## src/rtl/mc_pkg.sv

```systemverilog
// Shared types and encodings for the multicycle control FSM.
// Used by mc_alu_decode and multicycle_controller.
package mc_pkg;

    typedef enum logic [3:0] {
        FETCH  = 4'd0,
        DECODE = 4'd1,
        MEMADR = 4'd2,
        MEMRD  = 4'd3,
        MEMWR  = 4'd4,
        MEMWB  = 4'd5,
        EXECR  = 4'd6,
        EXECI  = 4'd7,
        ALUWB  = 4'd8,
        BRANCH = 4'd9
    } state_t;

    localparam logic [2:0] ALU_ADD = 3'b000;
    localparam logic [2:0] ALU_SUB = 3'b001;
    localparam logic [2:0] ALU_AND = 3'b010;
    localparam logic [2:0] ALU_ORR = 3'b011;
    localparam logic [2:0] ALU_MUL = 3'b100;
    localparam logic [2:0] ALU_MOV = 3'b101;

    localparam logic [1:0] RES_ALUOUT = 2'b00;
    localparam logic [1:0] RES_DATA   = 2'b01;
    localparam logic [1:0] RES_ALURES = 2'b10;

    localparam logic [1:0] SRCB_RD2  = 2'b00;
    localparam logic [1:0] SRCB_IMM  = 2'b01;
    localparam logic [1:0] SRCB_FOUR = 2'b10;

    localparam logic [1:0] IMM_ALU = 2'b00;
    localparam logic [1:0] IMM_MEM = 2'b01;
    localparam logic [1:0] IMM_BR  = 2'b10;

    localparam logic [3:0] CMD_AND = 4'b0000;
    localparam logic [3:0] CMD_SUB = 4'b0010;
    localparam logic [3:0] CMD_ADD = 4'b0100;
    localparam logic [3:0] CMD_CMP = 4'b1010;
    localparam logic [3:0] CMD_ORR = 4'b1100;
    localparam logic [3:0] CMD_MOV = 4'b1101;

    localparam logic [3:0] MUL_PAT = 4'b1001;

endpackage

```

## src/rtl/mc_alu_decode.sv

```systemverilog
// Data-processing decoder: Funct/Mul -> ALU op, flag writes, NoWrite.
// Undefined commands decode to ADD with no flag write and raise undef.
module mc_alu_decode
    import mc_pkg::*;
(
    input  logic [5:0] funct,
    input  logic [3:0] mul,
    output logic [2:0] alucontrol,
    output logic [1:0] flagw,
    output logic       nowrite,
    output logic       undef,
    output logic       is_mul
);

    logic [3:0] cmd;
    logic       s;
    logic       arith;

    assign cmd = funct[4:1];
    assign s   = funct[0];

    // Map the command field onto an ALU operation and its side effects.
    always_comb begin
        alucontrol = ALU_ADD;
        nowrite    = 1'b0;
        undef      = 1'b0;
        is_mul     = 1'b0;
        arith      = 1'b0;
        case (cmd)
            CMD_ADD: begin
                alucontrol = ALU_ADD;
                arith      = 1'b1;
            end
            CMD_SUB: begin
                alucontrol = ALU_SUB;
                arith      = 1'b1;
            end
            CMD_AND: begin
                if (!funct[5] && mul == MUL_PAT) begin
                    alucontrol = ALU_MUL;
                    is_mul     = 1'b1;
                end else begin
                    alucontrol = ALU_AND;
                end
            end
            CMD_ORR: alucontrol = ALU_ORR;
            CMD_CMP: begin
                alucontrol = ALU_SUB;
                arith      = 1'b1;
                nowrite    = 1'b1;
            end
            CMD_MOV: alucontrol = ALU_MOV;
            default: undef = 1'b1;
        endcase
        flagw = undef ? 2'b00 : {s, s & arith};
    end

endmodule

```

## src/rtl/multicycle_controller.sv

```systemverilog
// Main control FSM of the multicycle ARM-subset processor.
// Optional MULTICYCLE_MEM_WAIT_EN: memory states wait for mem_ready.
module multicycle_controller
    import mc_pkg::*;
#(
    parameter int MUL_CYCLES = 3
) (
    input  logic       clk,
    input  logic       reset,
    input  logic [1:0] Op,
    input  logic [5:0] Funct,
    input  logic [3:0] Rd,
    input  logic [3:0] Mul,
    input  logic       cond_ex,
    input  logic       mem_ready,
    output logic       PCWrite,
    output logic       AdrSrc,
    output logic       IRWrite,
    output logic       MemW,
    output logic       RegW,
    output logic [1:0] ResultSrc,
    output logic       ALUSrcA,
    output logic [1:0] ALUSrcB,
    output logic [1:0] ImmSrc,
    output logic [1:0] RegSrc,
    output logic [2:0] ALUControl,
    output logic [1:0] FlagW,
    output logic       BL,
    output logic [3:0] state
);

    state_t     state_q;
    state_t     state_d;
    logic [3:0] mul_cnt;
    logic [3:0] mul_cnt_d;
    logic       rdy;
    logic       mul_last;

    logic [2:0] dec_alu;
    logic [1:0] dec_flagw;
    logic       dec_nowrite;
    logic       dec_undef;
    logic       dec_mul;

`ifdef MULTICYCLE_MEM_WAIT_EN
    assign rdy = mem_ready;
`else
    logic unused_mem_ready;
    assign unused_mem_ready = mem_ready;
    assign rdy = 1'b1;
`endif

    assign state    = state_q;
    assign mul_last = (mul_cnt == 4'(MUL_CYCLES - 1));

    mc_alu_decode u_dec (
        .funct      (Funct),
        .mul        (Mul),
        .alucontrol (dec_alu),
        .flagw      (dec_flagw),
        .nowrite    (dec_nowrite),
        .undef      (dec_undef),
        .is_mul     (dec_mul)
    );

    // State register and multiply cycle counter.
    always_ff @(posedge clk or posedge reset) begin
        if (reset) begin
            state_q <= FETCH;
            mul_cnt <= 4'd0;
        end else begin
            state_q <= state_d;
            mul_cnt <= mul_cnt_d;
        end
    end

    // Next-state logic; the counter only advances while a MUL holds EXECR.
    always_comb begin
        state_d   = state_q;
        mul_cnt_d = 4'd0;
        unique case (state_q)
            FETCH:  if (rdy) state_d = DECODE;
            DECODE: begin
                case (Op)
                    2'b01:   state_d = MEMADR;
                    2'b10:   state_d = BRANCH;
                    2'b00:   state_d = Funct[5] ? EXECI : EXECR;
                    default: state_d = FETCH;
                endcase
            end
            MEMADR: state_d = Funct[0] ? MEMRD : MEMWR;
            MEMRD:  if (rdy) state_d = MEMWB;
            MEMWR:  if (rdy) state_d = FETCH;
            MEMWB:  state_d = FETCH;
            EXECR: begin
                if (dec_mul && !mul_last) begin
                    mul_cnt_d = mul_cnt + 4'd1;
                end else begin
                    state_d = dec_nowrite ? FETCH : ALUWB;
                end
            end
            EXECI:  state_d = dec_nowrite ? FETCH : ALUWB;
            ALUWB:  state_d = FETCH;
            BRANCH: state_d = FETCH;
            default: state_d = FETCH;
        endcase
    end

    // Moore output decode; everything is forced low while reset is high.
    always_comb begin
        PCWrite    = 1'b0;
        AdrSrc     = 1'b0;
        IRWrite    = 1'b0;
        MemW       = 1'b0;
        RegW       = 1'b0;
        ResultSrc  = RES_ALUOUT;
        ALUSrcA    = 1'b0;
        ALUSrcB    = SRCB_RD2;
        ImmSrc     = IMM_ALU;
        RegSrc     = 2'b00;
        ALUControl = ALU_ADD;
        FlagW      = 2'b00;
        BL         = 1'b0;
        if (!reset) begin
            unique case (state_q)
                FETCH: begin
                    IRWrite   = rdy;
                    PCWrite   = rdy;
                    ALUSrcA   = 1'b1;
                    ALUSrcB   = SRCB_FOUR;
                    ResultSrc = RES_ALURES;
                end
                DECODE: begin
                    RegSrc  = 2'b01;
                    ALUSrcA = 1'b1;
                    ALUSrcB = SRCB_FOUR;
                end
                MEMADR: begin
                    ALUSrcB = SRCB_IMM;
                    ImmSrc  = IMM_MEM;
                end
                MEMRD: AdrSrc = 1'b1;
                MEMWR: begin
                    AdrSrc = 1'b1;
                    RegSrc = 2'b10;
                    MemW   = cond_ex & rdy;
                end
                MEMWB: begin
                    ResultSrc = RES_DATA;
                    RegW      = cond_ex;
                end
                EXECR: begin
                    ALUControl = dec_alu;
                    FlagW      = dec_flagw & {2{cond_ex}};
                end
                EXECI: begin
                    ALUSrcB    = SRCB_IMM;
                    ALUControl = dec_alu;
                    FlagW      = dec_flagw & {2{cond_ex}};
                end
                ALUWB: begin
                    RegW    = cond_ex & ~dec_undef;
                    PCWrite = (Rd == 4'd15) & ~dec_undef;
                end
                BRANCH: begin
                    RegSrc    = 2'b01;
                    ALUSrcB   = SRCB_IMM;
                    ImmSrc    = IMM_BR;
                    ResultSrc = RES_ALURES;
                    PCWrite   = cond_ex;
                    BL        = Funct[4] & cond_ex;
                end
                default: ;
            endcase
        end
    end

endmodule

```

## config.mk

```make
export PLATFORM = asap7
export DESIGN_NAME = multicycle_controller
export DESIGN_NICKNAME = d
export VERILOG_FILES = /design/src/rtl/mc_pkg.sv /design/src/rtl/mc_alu_decode.sv /design/src/rtl/multicycle_controller.sv
export SDC_FILE = /design/constraint.sdc
export NUM_CORES = 1
export LEC_CHECK = 0
export BUFFER_PORTS_ARGS = -buffer_cell BUFx2_ASAP7_75t_R
export CORE_UTILIZATION = 50
export CORNER = TC
export CTS_BUF_LIST = BUFx4_ASAP7_75t_R BUFx8_ASAP7_75t_R
export CTS_CLUSTER_SIZE = 12
export DETAILED_ROUTE_END_ITERATION = 6
export GPL_TIMING_DRIVEN = 1
export PLACE_DENSITY = 0.92
export SETUP_SLACK_MARGIN = 5.0
export SYNTH_ARGS = -nofsm -noshare
export SYNTH_HDL_FRONTEND = slang
export SYNTH_SLANG_ARGS = --single-unit
```

## constraint.sdc

```tcl
# times in ps, capacitances in fF
create_clock -name clk -period 335 [get_ports clk]
set_clock_uncertainty 20 [all_clocks]
set_input_delay 33.5 -clock clk [delete_from_list [all_inputs] [get_ports clk]]
set_output_delay 33.5 -clock clk [all_outputs]
set_load 2 [all_outputs]
```

==> results.md, run 1 <==
* Root Driver: BUFx4
* Cts bufs inserted at 3
* HP Class: in2reg
* Largest net degree at the start of global routing at 10
* Xor/xnor share of the synthesized area at 0.0363
* Largest stage delay on the critical path at 89 ps
* Post-synthesis simple-gate area fraction at 0.430
* Antenna diodes at 0
* Std-Cell Rows at 18
* # IOs at 44
* CTS tree: built
* Die area at 51.1 um^2
* Synth Instances at 115
* FF+latch area at 3.03 um^2
* Status: finished, final reports clean
* Seq pwr share at 0.193
* Hpwl dp at 265 um
* Port bufs at 42
* Core area at 24.7 um^2
* Clock sinks at 8
* Area occupied by multi-input gates at 8.72 um^2
* Slew Viols, Final at 0
* Leakage at 14.6 nW
* Total congestion overflow at 0
* Routed via count at 1276
* RSZ-0062 raised after global routing: false
* Routability cong. at 0.479
* Area Overhead vs Synth at 34.7%
* DRC viols at 0
* Critical path class: reg2out
* Peak supply drop at 5.30 mV
* Worst-path clk slew at 12 ps
* Clock power frac at 0.121
* Synth area leaders: DFFASRHQNx1 23%, AND3x1 7.3%, NOR2x1 6.6%
* Detailed-router iteration count before antenna repair at 4
* CP max FO at 9
* Max_slew headroom at 0.687
* Worst EP arrival at 266 ps
* Antenna viol nets, final at 0
* Worst Tran Pin Value at 100 ps
* Pwr Density at 11600 nW/um^2
* CP Cell Sequence: OR4x1 -> OR3x1 -> AOI21x1 -> BUFx2
* Internal Pwr Total at 112 uW
* Ys Warns at 1
* Final Critical Period at 320 ps
* Final setup TNS at 0 ps
* Required time of the critical path at 282 ps
* Post-synth top area cell: DFFASRHQNx1
* Fmax at 3130 MHz
* Fillers at 132
* Syn avg cell area at 0.115 um^2
* Adder-Cell Fraction of Synth Area at 0
* Largest family of logic cells by synthesized area: simple AND/OR/NAND/NOR gates
* Initial core utilization at 0.537
* Netlist cell types at 30
* Drt via density at 6.32
* CTS H-tree lvls at 1
* Switching share of power at 0.459
* Max-cap violations at 0
* Final period utilization at 0.954
* Routed len/inst at 1.58 um
* Die X at 7.15 um
* Crit path capture type: output port
* Starting DRT DRC Count at 35
* Switching pwr at 95.3 uW
* Die H at 7.15 um
* Max Root-Sink Buffers at 2
* Vias in the first global route at 1215
* Compound-Gate Fraction of Synth Area at 0.191
* Total power at 208 uW
* First-pass GRT wire length at 519 um
* Layout cell share with drive strength beyond 1 at 0.476
* Worst skew pair latency at 46 ps
* Sequential share of the synthesized area at 0.229
* #FFs+latches synth at 8
* Final hold violation count at 0
* Top cell type's share of synthesized area at 0.229
* Gr usage total at 0.0766
* Fin nets at 188
* Synthesized cell area at 13.3 um^2
* Combinational share of power at 0.686
* Critical Path Slowest Stage Cell: DFFASRHQNx1
* # setup viols final at 0
* Routed WL at 319 um
* Crit path launch type: register
-- through the flow --
step | std cells | setup WS (ps) | hold slack (ps) | utilization | area (um^2)
6_report | 202 | 15.4 | 1.12 | 0.723 | 17.8
5_1_grt | 202 | 8.70 | 0.722 | 0.723 | 17.8
4_1_cts | 202 | 5.78 | 0.254 | 0.723 | 17.8
3_5_place_dp | 194 | 32.9 | 41.6 | 0.694 | 17.1
3_3_place_gp | 194 | 35.8 | 41.3 | 0.694 | 17.1
2_1_floorplan | 122 | 70.0 | 18.6 | - | 13.6
-- layout by cell type, fill, tap and decap left out, types with 3 or more instances in the layout --
cell type,synthesis,routed
INVx1,10,9
NOR2x1,10,10
DFFASRHQNx1,8,8
NAND2x1,6,6
AND4x1,3,3
INVx2,2,3
BUFx3,2,7
OA21x2,3,3
OR3x1,10,10
BUFx4,0,3
AOI21x1,3,3
AO21x1,4,4
AND3x1,11,11
OA211x2,5,5
AND2x2,5,5
TIEHIx1,1,8
AND5x1,3,3
OR4x1,5,5
BUFx2,6,44
-- power groups by stage --
stage | logic [mW] | registers (mW) | clock network (mW)
5_1_grt | 0.149 | 0.0409 | 0.0266
6_report | 0.143 | 0.0400 | 0.0252
4_1_cts | 0.142 | 0.0395 | 0.0252
3_5_place_dp | 0.134 | 0.0431 | 0
2_1_floorplan | 0.112 | 0.0333 | 0
3_3_place_gp | 0.132 | 0.0423 | 0
-- registers in the layout (all words and copies together) (netlist names) --
signal,cells
mul_cnt,4
state,4
-- per-layer routing --
layer  part of all wire  vias to the layer above  wire length [um]  global-route usage
M1                    -                      498                 -                   -
M2                 0.31                      644                98               0.156
M3                 0.52                      113               165               0.167
M4                 0.11                       21                36              0.0174
M5                0.056                        0                18              0.0304
M6                    0                        0                 0                   0
M7                    0                        -                 0                   0
-- repair_timing --
action / in CTS / in global routing
gates cloned: 0 / 0
setup endpoints to repair: 3 / 2
pin swaps: 0 / 0
gates resized for setup: 0 / 1
setup buffers: 3 / 0
hold buffers: 2 / 0
hold endpoints to repair: 1 / 0
-- cells by family (layout without fill, tap and decap cells) --
kind of cell | Yosys count | count (layout)
XOR/XNOR | 3 | 3
flip-flops | 8 | 8
AND/OR/NAND/NOR | 59 | 59
AO/OA/AOI/OAI | 22 | 22
other | 1 | 8
buffers and inverters | 22 | 66
-- worst max-delay path, delay by kind of cell (launching register included) --
kind | cells | cell delay [ps]
DFF | 1 | 89
buffers and inverters | 1 | 22
AOI/OAI and AO/OA | 1 | 13
and+or+nand+nor | 2 | 95
-- area by class of cell --
type / instances / area share
clock buffer: 3 / 0.0172
inverter: 12 / 0.0319
multi-input combinational: 84 / 0.489
sequential: 8 / 0.170
tap: 36 / 0.0588
tie: 8 / 0.0196
timing repair buffer: 51 / 0.214
-- synthesized netlist by cell type --
library cell  number
TIEHIx1            1
OA22x2             2
OA211x2            5
BUFx3              2
OR5x1              1
AND2x4             1
AND3x1            11
OR4x1              5
NOR2x2             1
DFFASRHQNx1        8
AND4x1             3
AO21x1             4
AOI21x1            3
BUFx2              6
XNOR2x2            2
NOR3x1             1
OR3x1             10
AND5x1             3
OA21x2             3
AO22x1             1
INVx2              2
INVx1             10
OAI22x1            2
NAND2x1            6
NOR2x1            10
BUFx6f             2
AND2x2             5
XOR2x2             1
OAI21x1            2
NAND2x2            2
-- worst paths after layout --
kind                       slack, ps                   end  depth (start not counted)            startpoint
hold reg to reg                   60  mul_cnt[3]$_DFF_PP0_                          2  mul_cnt[3]$_DFF_PP0_
min in group asynchronous         11  state[0]$_DFFE_PP0P_                          3                 reset
setup / recovery                  15         ALUControl[1]                          4  state[1]$_DFFE_PP0P_
hold / removal                     1  state[2]$_DFFE_PP0P_                          3                 Op[1]
max in group asynchronous        261  state[2]$_DFFE_PP0P_                          3                 reset
setup reg to reg                  51  state[2]$_DFFE_PP0P_                          3  state[1]$_DFFE_PP0P_
Note: power is estimated with default switching activity, not from simulation.
==> inputs of run 2 (changes only) <==
--- a/constraint.sdc
+++ b/constraint.sdc
@@ -4,3 +4,3 @@
 set_input_delay 33.5 -clock clk [delete_from_list [all_inputs] [get_ports clk]]
 set_output_delay 33.5 -clock clk [all_outputs]
-set_load 2 [all_outputs]
+set_load 0.5 [all_outputs]
==> run 2 against run 1 <==
- critical path depth is the same
- non-clock buffer count is 3 higher
- global-route usage shrank 0.33 points
- cell count is 1.5% higher
- sequential share of layout area shrank 0.30 points
- wire length down 4.4%
- flip-flop and latch count stayed put
- clock power decreased by 2%
- fmax grew 1.4%
- power down 0.59%
- critical endpoint unchanged
==> results.md, run 2 (synthesized netlist as in run 1, its figures left out) <==
* Status: finished, final reports clean (unchanged)
* DR top layer: M5 (unchanged)
* Switching share of power at 0.417 (was 0.459)
* Pwr Density at 11400 nW/um^2 (was 11600 nW/um^2)
* Drt via density at 6.20 (was 6.32)
* Switching pwr at 86.0 uW (was 95.3 uW)
* Commonest non-fill, non-tap cells in the layout: 44 x BUFx2, 11 x AND3x1, 10 x OR3x1, 10 x NOR2x1 (was 44 x BUFx2, 11 x AND3x1, 10 x OR3x1, 10 x NOR2x1, 9 x INVx1)
* HP Class: in2reg (unchanged)
* Final Util at 0.736 (was 0.723)
* Final hold violation count at 0 (unchanged)
* Antenna diodes at 0 (unchanged)
* Total congestion overflow at 0 (unchanged)
* Hold Path Origin: Op[1] (unchanged)
* Initial core utilization at 0.537 (unchanged)
* Max Root-Sink Buffers at 2 (unchanged)
* Hold Path Stages at 3 (unchanged)
* DRC viols at 0 (unchanged)
* Die H at 7.15 um (unchanged)
* Worst Tran Pin Value at 101 ps (was 100 ps)
* RSZ-0062 raised after global routing: false (unchanged)
* Hold slack at 0.0714 ps (was 1.12 ps)
* CP max FO at 9 (unchanged)
* Routed WL at 305 um (was 319 um)
* M2 Wirelength at 105 um (was 98 um)
* Final period utilization at 0.941 (was 0.954)
* Routed len/inst at 1.49 um (was 1.58 um)
* Post-DP Area at 17.0 um^2 (was 17.1 um^2)
* Worst skew pair latency at 45 ps (was 46 ps)
* Hold worst-path end: state[2]$_DFFE_PP0P_ (unchanged)
* Slew Viols, Final at 0 (unchanged)
* Peak supply drop at 3.93 mV (was 5.30 mV)
* Routed wl M4 at 35 um (was 36 um)
* Max_slew headroom at 0.685 (was 0.687)
* Pre-CTS setup slack at 33.1 ps (was 32.9 ps)
* Routed via count at 1271 (was 1276)
* FF-to-FF End: state[1]$_DFFE_PP0P_ (was state[2]$_DFFE_PP0P_)
* Leakage at 15.0 nW (was 14.6 nW)
* Core area at 24.7 um^2 (unchanged)
* Setup slack, reg-to-reg at 51 ps (about the same)
* Gr usage total at 0.0733 (was 0.0766)
* Critical path class: reg2out (unchanged)
* Commonest non-fill, non-tap cell in the layout: BUFx2 (unchanged)
* Fin nets at 191 (was 188)
* CTS tree: built (unchanged)
* Largest net degree at the start of global routing at 16 (was 10)
* Detailed-router iteration count before antenna repair at 2 (was 4)
* CTS H-tree lvls at 1 (unchanged)
* Worst EP arrival at 262 ps (was 266 ps)
* Vias in the first global route at 1203 (was 1215)
* Layout cell share with drive strength beyond 1 at 0.485 (was 0.476)
* Area Overhead vs Synth at 37.1% (was 34.7%)
* Clock sinks at 8 (unchanged)
* Fmax at 3170 MHz (was 3130 MHz)
* Final Critical Period at 315 ps (was 320 ps)
* Combinational share of power at 0.703 (was 0.686)
* Die X at 7.15 um (unchanged)
* Post-route cell area at 18.2 um^2 (was 17.8 um^2)
* Clock power frac at 0.120 (was 0.121)
* Root Driver: BUFx4 (unchanged)
* R2R depth at 3 (unchanged)
* Port bufs at 42 (unchanged)
* Crit path launch type: register (unchanged)
* Starting DRT DRC Count at 32 (was 35)
* Fillers at 136 (was 132)
* # IOs at 44 (unchanged)
* Cts bufs inserted at 3 (unchanged)
* Hpwl dp at 248 um (was 265 um)
* R2r startpoint: state[1]$_DFFE_PP0P_ (unchanged)
* Seq pwr share at 0.177 (was 0.193)
* # setup viols final at 0 (unchanged)
* Setup ws final at 19.9 ps (was 15.4 ps)
* Routability cong. at 0.504 (was 0.479)
* Internal Pwr Total at 120 uW (was 112 uW)
* Crit path capture type: output port (unchanged)
* Required time of the critical path at 282 ps (about the same)
* Max-cap violations at 0 (unchanged)
* Worst-path clk slew at 12 ps (about the same)
* First-pass GRT wire length at 499 um (was 519 um)
* Final setup TNS at 0 ps (unchanged)
* Die area at 51.1 um^2 (unchanged)
* Std-Cell Rows at 18 (unchanged)
* M3 WL at 150 um (was 165 um)
* Antenna viol nets, final at 0 (unchanged)
-- run 2: cell types whose count changed in the layout (fill, tap and decap cells not counted), sizes merged --
| cell | previous run | this run |
|---|---|---|
| BUF | 54 | 57 |
-- run 2: per-stage QoR --
| step | total power [mW] | cells |
|---|---|---|
| 2_1_floorplan | 0.134 | 122 |
| 3_3_place_gp | 0.162 | 193 |
| 3_5_place_dp | 0.164 | 193 |
| 4_1_cts | 0.195 | 202 |
| 5_1_grt | 0.215 | 205 |
| 6_report | 0.206 | 205 |
-- run 2: critical path, cell delays in order, from the launching register on --
cell	delay [ps]
DFFASRHQNx1	88
OR4x1	59
OR3x1	36
AOI21x1	14
BUFx2	19
-- run 2: power by group through the flow --
stage | clock network [mW] | logic [mW] | registers, mW
final | 0.0247 | 0.145 | 0.0366
after CTS | 0.0248 | 0.127 | 0.0431
after floorplan | 0 | 0.100 | 0.0333
after global placement | 0 | 0.114 | 0.0482
after global routing | 0.0258 | 0.152 | 0.0372
after detailed placement | 0 | 0.115 | 0.0488
-- run 2: metal layers --
metal,global-route usage,up-vias
M7,0,-
M6,0,0
M5,0.0228,0
M4,0.0157,23
M3,0.155,102
M2,0.161,642
M1,-,504
-- run 2: repair_timing --
| action | CTS | global route |
|---|---|---|
| hold buffers | 2 | 0 |
| setup endpoints to repair | 2 | 5 |
| resized for setup | 0 | 1 |
| hold endpoints to repair | 1 | 0 |
| setup buffers | 4 | 3 |
-- run 2: how the worst max path moves through the flow --
stage	start	end	slack (ps)	cells past startpoint
CTS	state[0]$_DFFE_PP0P_	PCWrite	9	4
global route	state[1]$_DFFE_PP0P_	ALUControl[1]	13	4
finish	state[1]$_DFFE_PP0P_	ALUControl[1]	20	4
detailed placement	Funct[3]	state[1]$_DFFE_PP0P_	33	5
floorplan	reset	FlagW[1]	78	5
global placement	Funct[3]	state[1]$_DFFE_PP0P_	36	5
-- run 2: area by class of cell --
type | instances | area (um^2) | area share
Sequential cell | 8 | 3.03 | 0.167
Clock buffer | 3 | 0.306 | 0.0169
Inverter | 12 | 0.569 | 0.0313
Tie cell | 8 | 0.350 | 0.0193
Tap cell | 36 | 1.05 | 0.0578
Multi-Input combinational cell | 84 | 8.72 | 0.480
Timing Repair Buffer | 54 | 4.14 | 0.228
==> inputs of run 3 (changes only) <==
Clock period 335 ps to 360 ps, I/O delays scaled along.
==> run 3 against run 2 <==
- flip-flop and latch count is the same
- largest cell class unchanged
- hold slack better by 1.7 ps
- combinational power down 24%
- non-clock buffer count is 8 lower
- global-route usage increased by 0.23 points
- sequential share of layout area is 0.74 points higher
- worst setup slack better by 1.1 ps
- clock-buffer cell count is the same
- wire length grew 0.98%
==> results.md, run 3 (synthesized netlist as in run 1, its figures left out) <==
* Routed via count at 1219 (was 1271)
* Gr usage total at 0.0757 (was 0.0733)
* Max_slew headroom at 0.676 (was 0.685)
* Post-placement cell count at 192 (was 193)
* Setup slack, reg-to-reg at 69 ps (was 51 ps)
* Commonest non-fill, non-tap cell in the layout: BUFx2 (unchanged)
* # IOs at 44 (unchanged)
* DRC viols at 0 (unchanged)
* Layout cell share with drive strength beyond 1 at 0.453 (was 0.485)
* R2r startpoint: state[2]$_DFFE_PP0P_ (was state[1]$_DFFE_PP0P_)
* CTS tree: built (unchanged)
* Pwr Density at 10100 nW/um^2 (was 11400 nW/um^2)
* Total power at 176 uW (was 206 uW)
* CP max FO at 9 (unchanged)
* Cts bufs inserted at 3 (unchanged)
* Antenna diodes at 0 (unchanged)
* Vias in the first global route at 1192 (was 1203)
* Final hold violation count at 0 (unchanged)
* Routed len/inst at 1.56 um (was 1.49 um)
* Slew Viols, Final at 0 (unchanged)
* Max Root-Sink Buffers at 2 (unchanged)
* Detailed-router iteration count before antenna repair at 3 (was 2)
* Final Critical Period at 339 ps
* Worst EP arrival at 283 ps (was 262 ps)
* Worst skew pair latency at 46 ps (was 45 ps)
* First-pass GRT wire length at 496 um (was 499 um)
* Status: finished, final reports clean (unchanged)
* HP Class: in2async (was in2reg)
* Pre-CTS setup slack at 55.4 ps (was 33.1 ps)
* Critical path class: reg2out (unchanged)
* Area Overhead vs Synth at 31.2% (was 37.1%)
* RSZ-0062 raised after global routing: false (unchanged)
* Starting DRT DRC Count at 27 (was 32)
* Commonest non-fill, non-tap cells in the layout: 44 x BUFx2, 11 x AND3x1, 10 x INVx1, 10 x OR3x1, 10 x NOR2x1 (was 44 x BUFx2, 11 x AND3x1, 10 x OR3x1, 10 x NOR2x1)
* Non-Filler Instances at 197 (was 205)
* Total congestion overflow at 0 (unchanged)
* Routability cong. at 0.467 (was 0.504)
* Core area at 24.7 um^2 (unchanged)
* Die H at 7.15 um (unchanged)
* CTS H-tree lvls at 1 (unchanged)
* Worst Tran Pin Value at 104 ps (was 101 ps)
* Crit path launch type: register (unchanged)
* Drt via density at 6.19 (was 6.20)
* Fmax at 2950 MHz
* Leakage at 13.8 nW (was 15.0 nW)
* Peak supply drop at 5.38 mV (was 3.93 mV)
* Worst-path clk slew at 13 ps (was 12 ps)
* Root Driver: BUFx4 (unchanged)
* Initial core utilization at 0.537 (unchanged)
* Hpwl dp at 249 um (was 248 um)
* Die area at 51.1 um^2 (unchanged)
* Largest net degree at the start of global routing at 13 (was 16)
* Port bufs at 42 (unchanged)
* Std-Cell Rows at 18 (unchanged)
* R2R depth at 3 (unchanged)
* Antenna viol nets, final at 0 (unchanged)
* Max-cap violations at 0 (unchanged)
* FF-to-FF End: state[2]$_DFFE_PP0P_ (was state[1]$_DFFE_PP0P_)
* Crit path capture type: output port (unchanged)
* Required time of the critical path at 304 ps (was 282 ps)
* # setup viols final at 0 (unchanged)
* Die X at 7.15 um (unchanged)
* Final period utilization at 0.942
* Fin nets at 183 (was 191)
* Routed WL at 308 um (was 305 um)
* Final setup TNS at 0 ps (unchanged)
* Setup ws final at 21.0 ps (was 19.9 ps)
* Clock sinks at 8 (unchanged)
==> run 3: layout make-up <==
cell class                      instances  area [um^2]
Fill cell                             136         7.28
Inverter                               12        0.554
Timing Repair Buffer                   46         3.38
Tap cell                               36         1.05
Sequential cell                         8         3.03
Multi-Input combinational cell         84         8.72
Tie cell                                8        0.350
Clock buffer                            3        0.306
==> run 3: critical path, cell delays in order, from the launching register on <==
cell	delay [ps]
DFFASRHQNx1	88
INVx2	29
OR4x1	51
OR3x1	36
AOI21x1	13
BUFx2	19
==> run 3: repair_timing <==
item                                    in CTS  in global routing
endpoints found under the setup margin       0                  0
hold buffers                                 2                  0
hold endpoints to repair                     1                  0
setup buffers                                0                  0
resized for setup                            0                  0
==> run 3: power breakdown <==
part	switching [mW]	internal, mW	leakage [nW]
logic	0.0528	0.0577	12.3
clock network	0.00860	0.0149	0.358
registers	0.0154	0.0267	1.20
==> run 3: layer usage <==
layer | vias up | wire (um) | global-route usage
M7 | - | 0 | 0
M3 | 82 | 157 | 0.162
M1 | 488 | - | -
M5 | 0 | 16 | 0.0296
M6 | 0 | 0 | 0
M4 | 22 | 32 | 0.0232
M2 | 627 | 101 | 0.152
==> run 3: how the worst max path moves through the flow <==
stage | from | cells past startpoint | slack (ps) | endpoint
final | state[3]$_DFFE_PP0P_ | 5 | 21 | ALUControl[1]
after global routing | state[3]$_DFFE_PP0P_ | 5 | 11 | ALUControl[1]
after CTS | state[3]$_DFFE_PP0P_ | 5 | 21 | ALUControl[1]
after detailed placement | Funct[3] | 5 | 55 | state[2]$_DFFE_PP0P_
after global placement | Funct[3] | 5 | 57 | state[1]$_DFFE_PP0P_
after floorplan | reset | 5 | 98 | FlagW[1]
==> run 3: stage by stage <==
step / instance area, um^2 / util / hold WS, ps
after floorplan: 13.6 / - / 21.1
after global placement: 16.9 / 0.687 / 43.0
after detailed placement: 16.9 / 0.687 / 44.4
after CTS: 17.4 / 0.705 / 0.765
after global routing: 17.4 / 0.705 / 3.31
final: 17.4 / 0.705 / 1.73
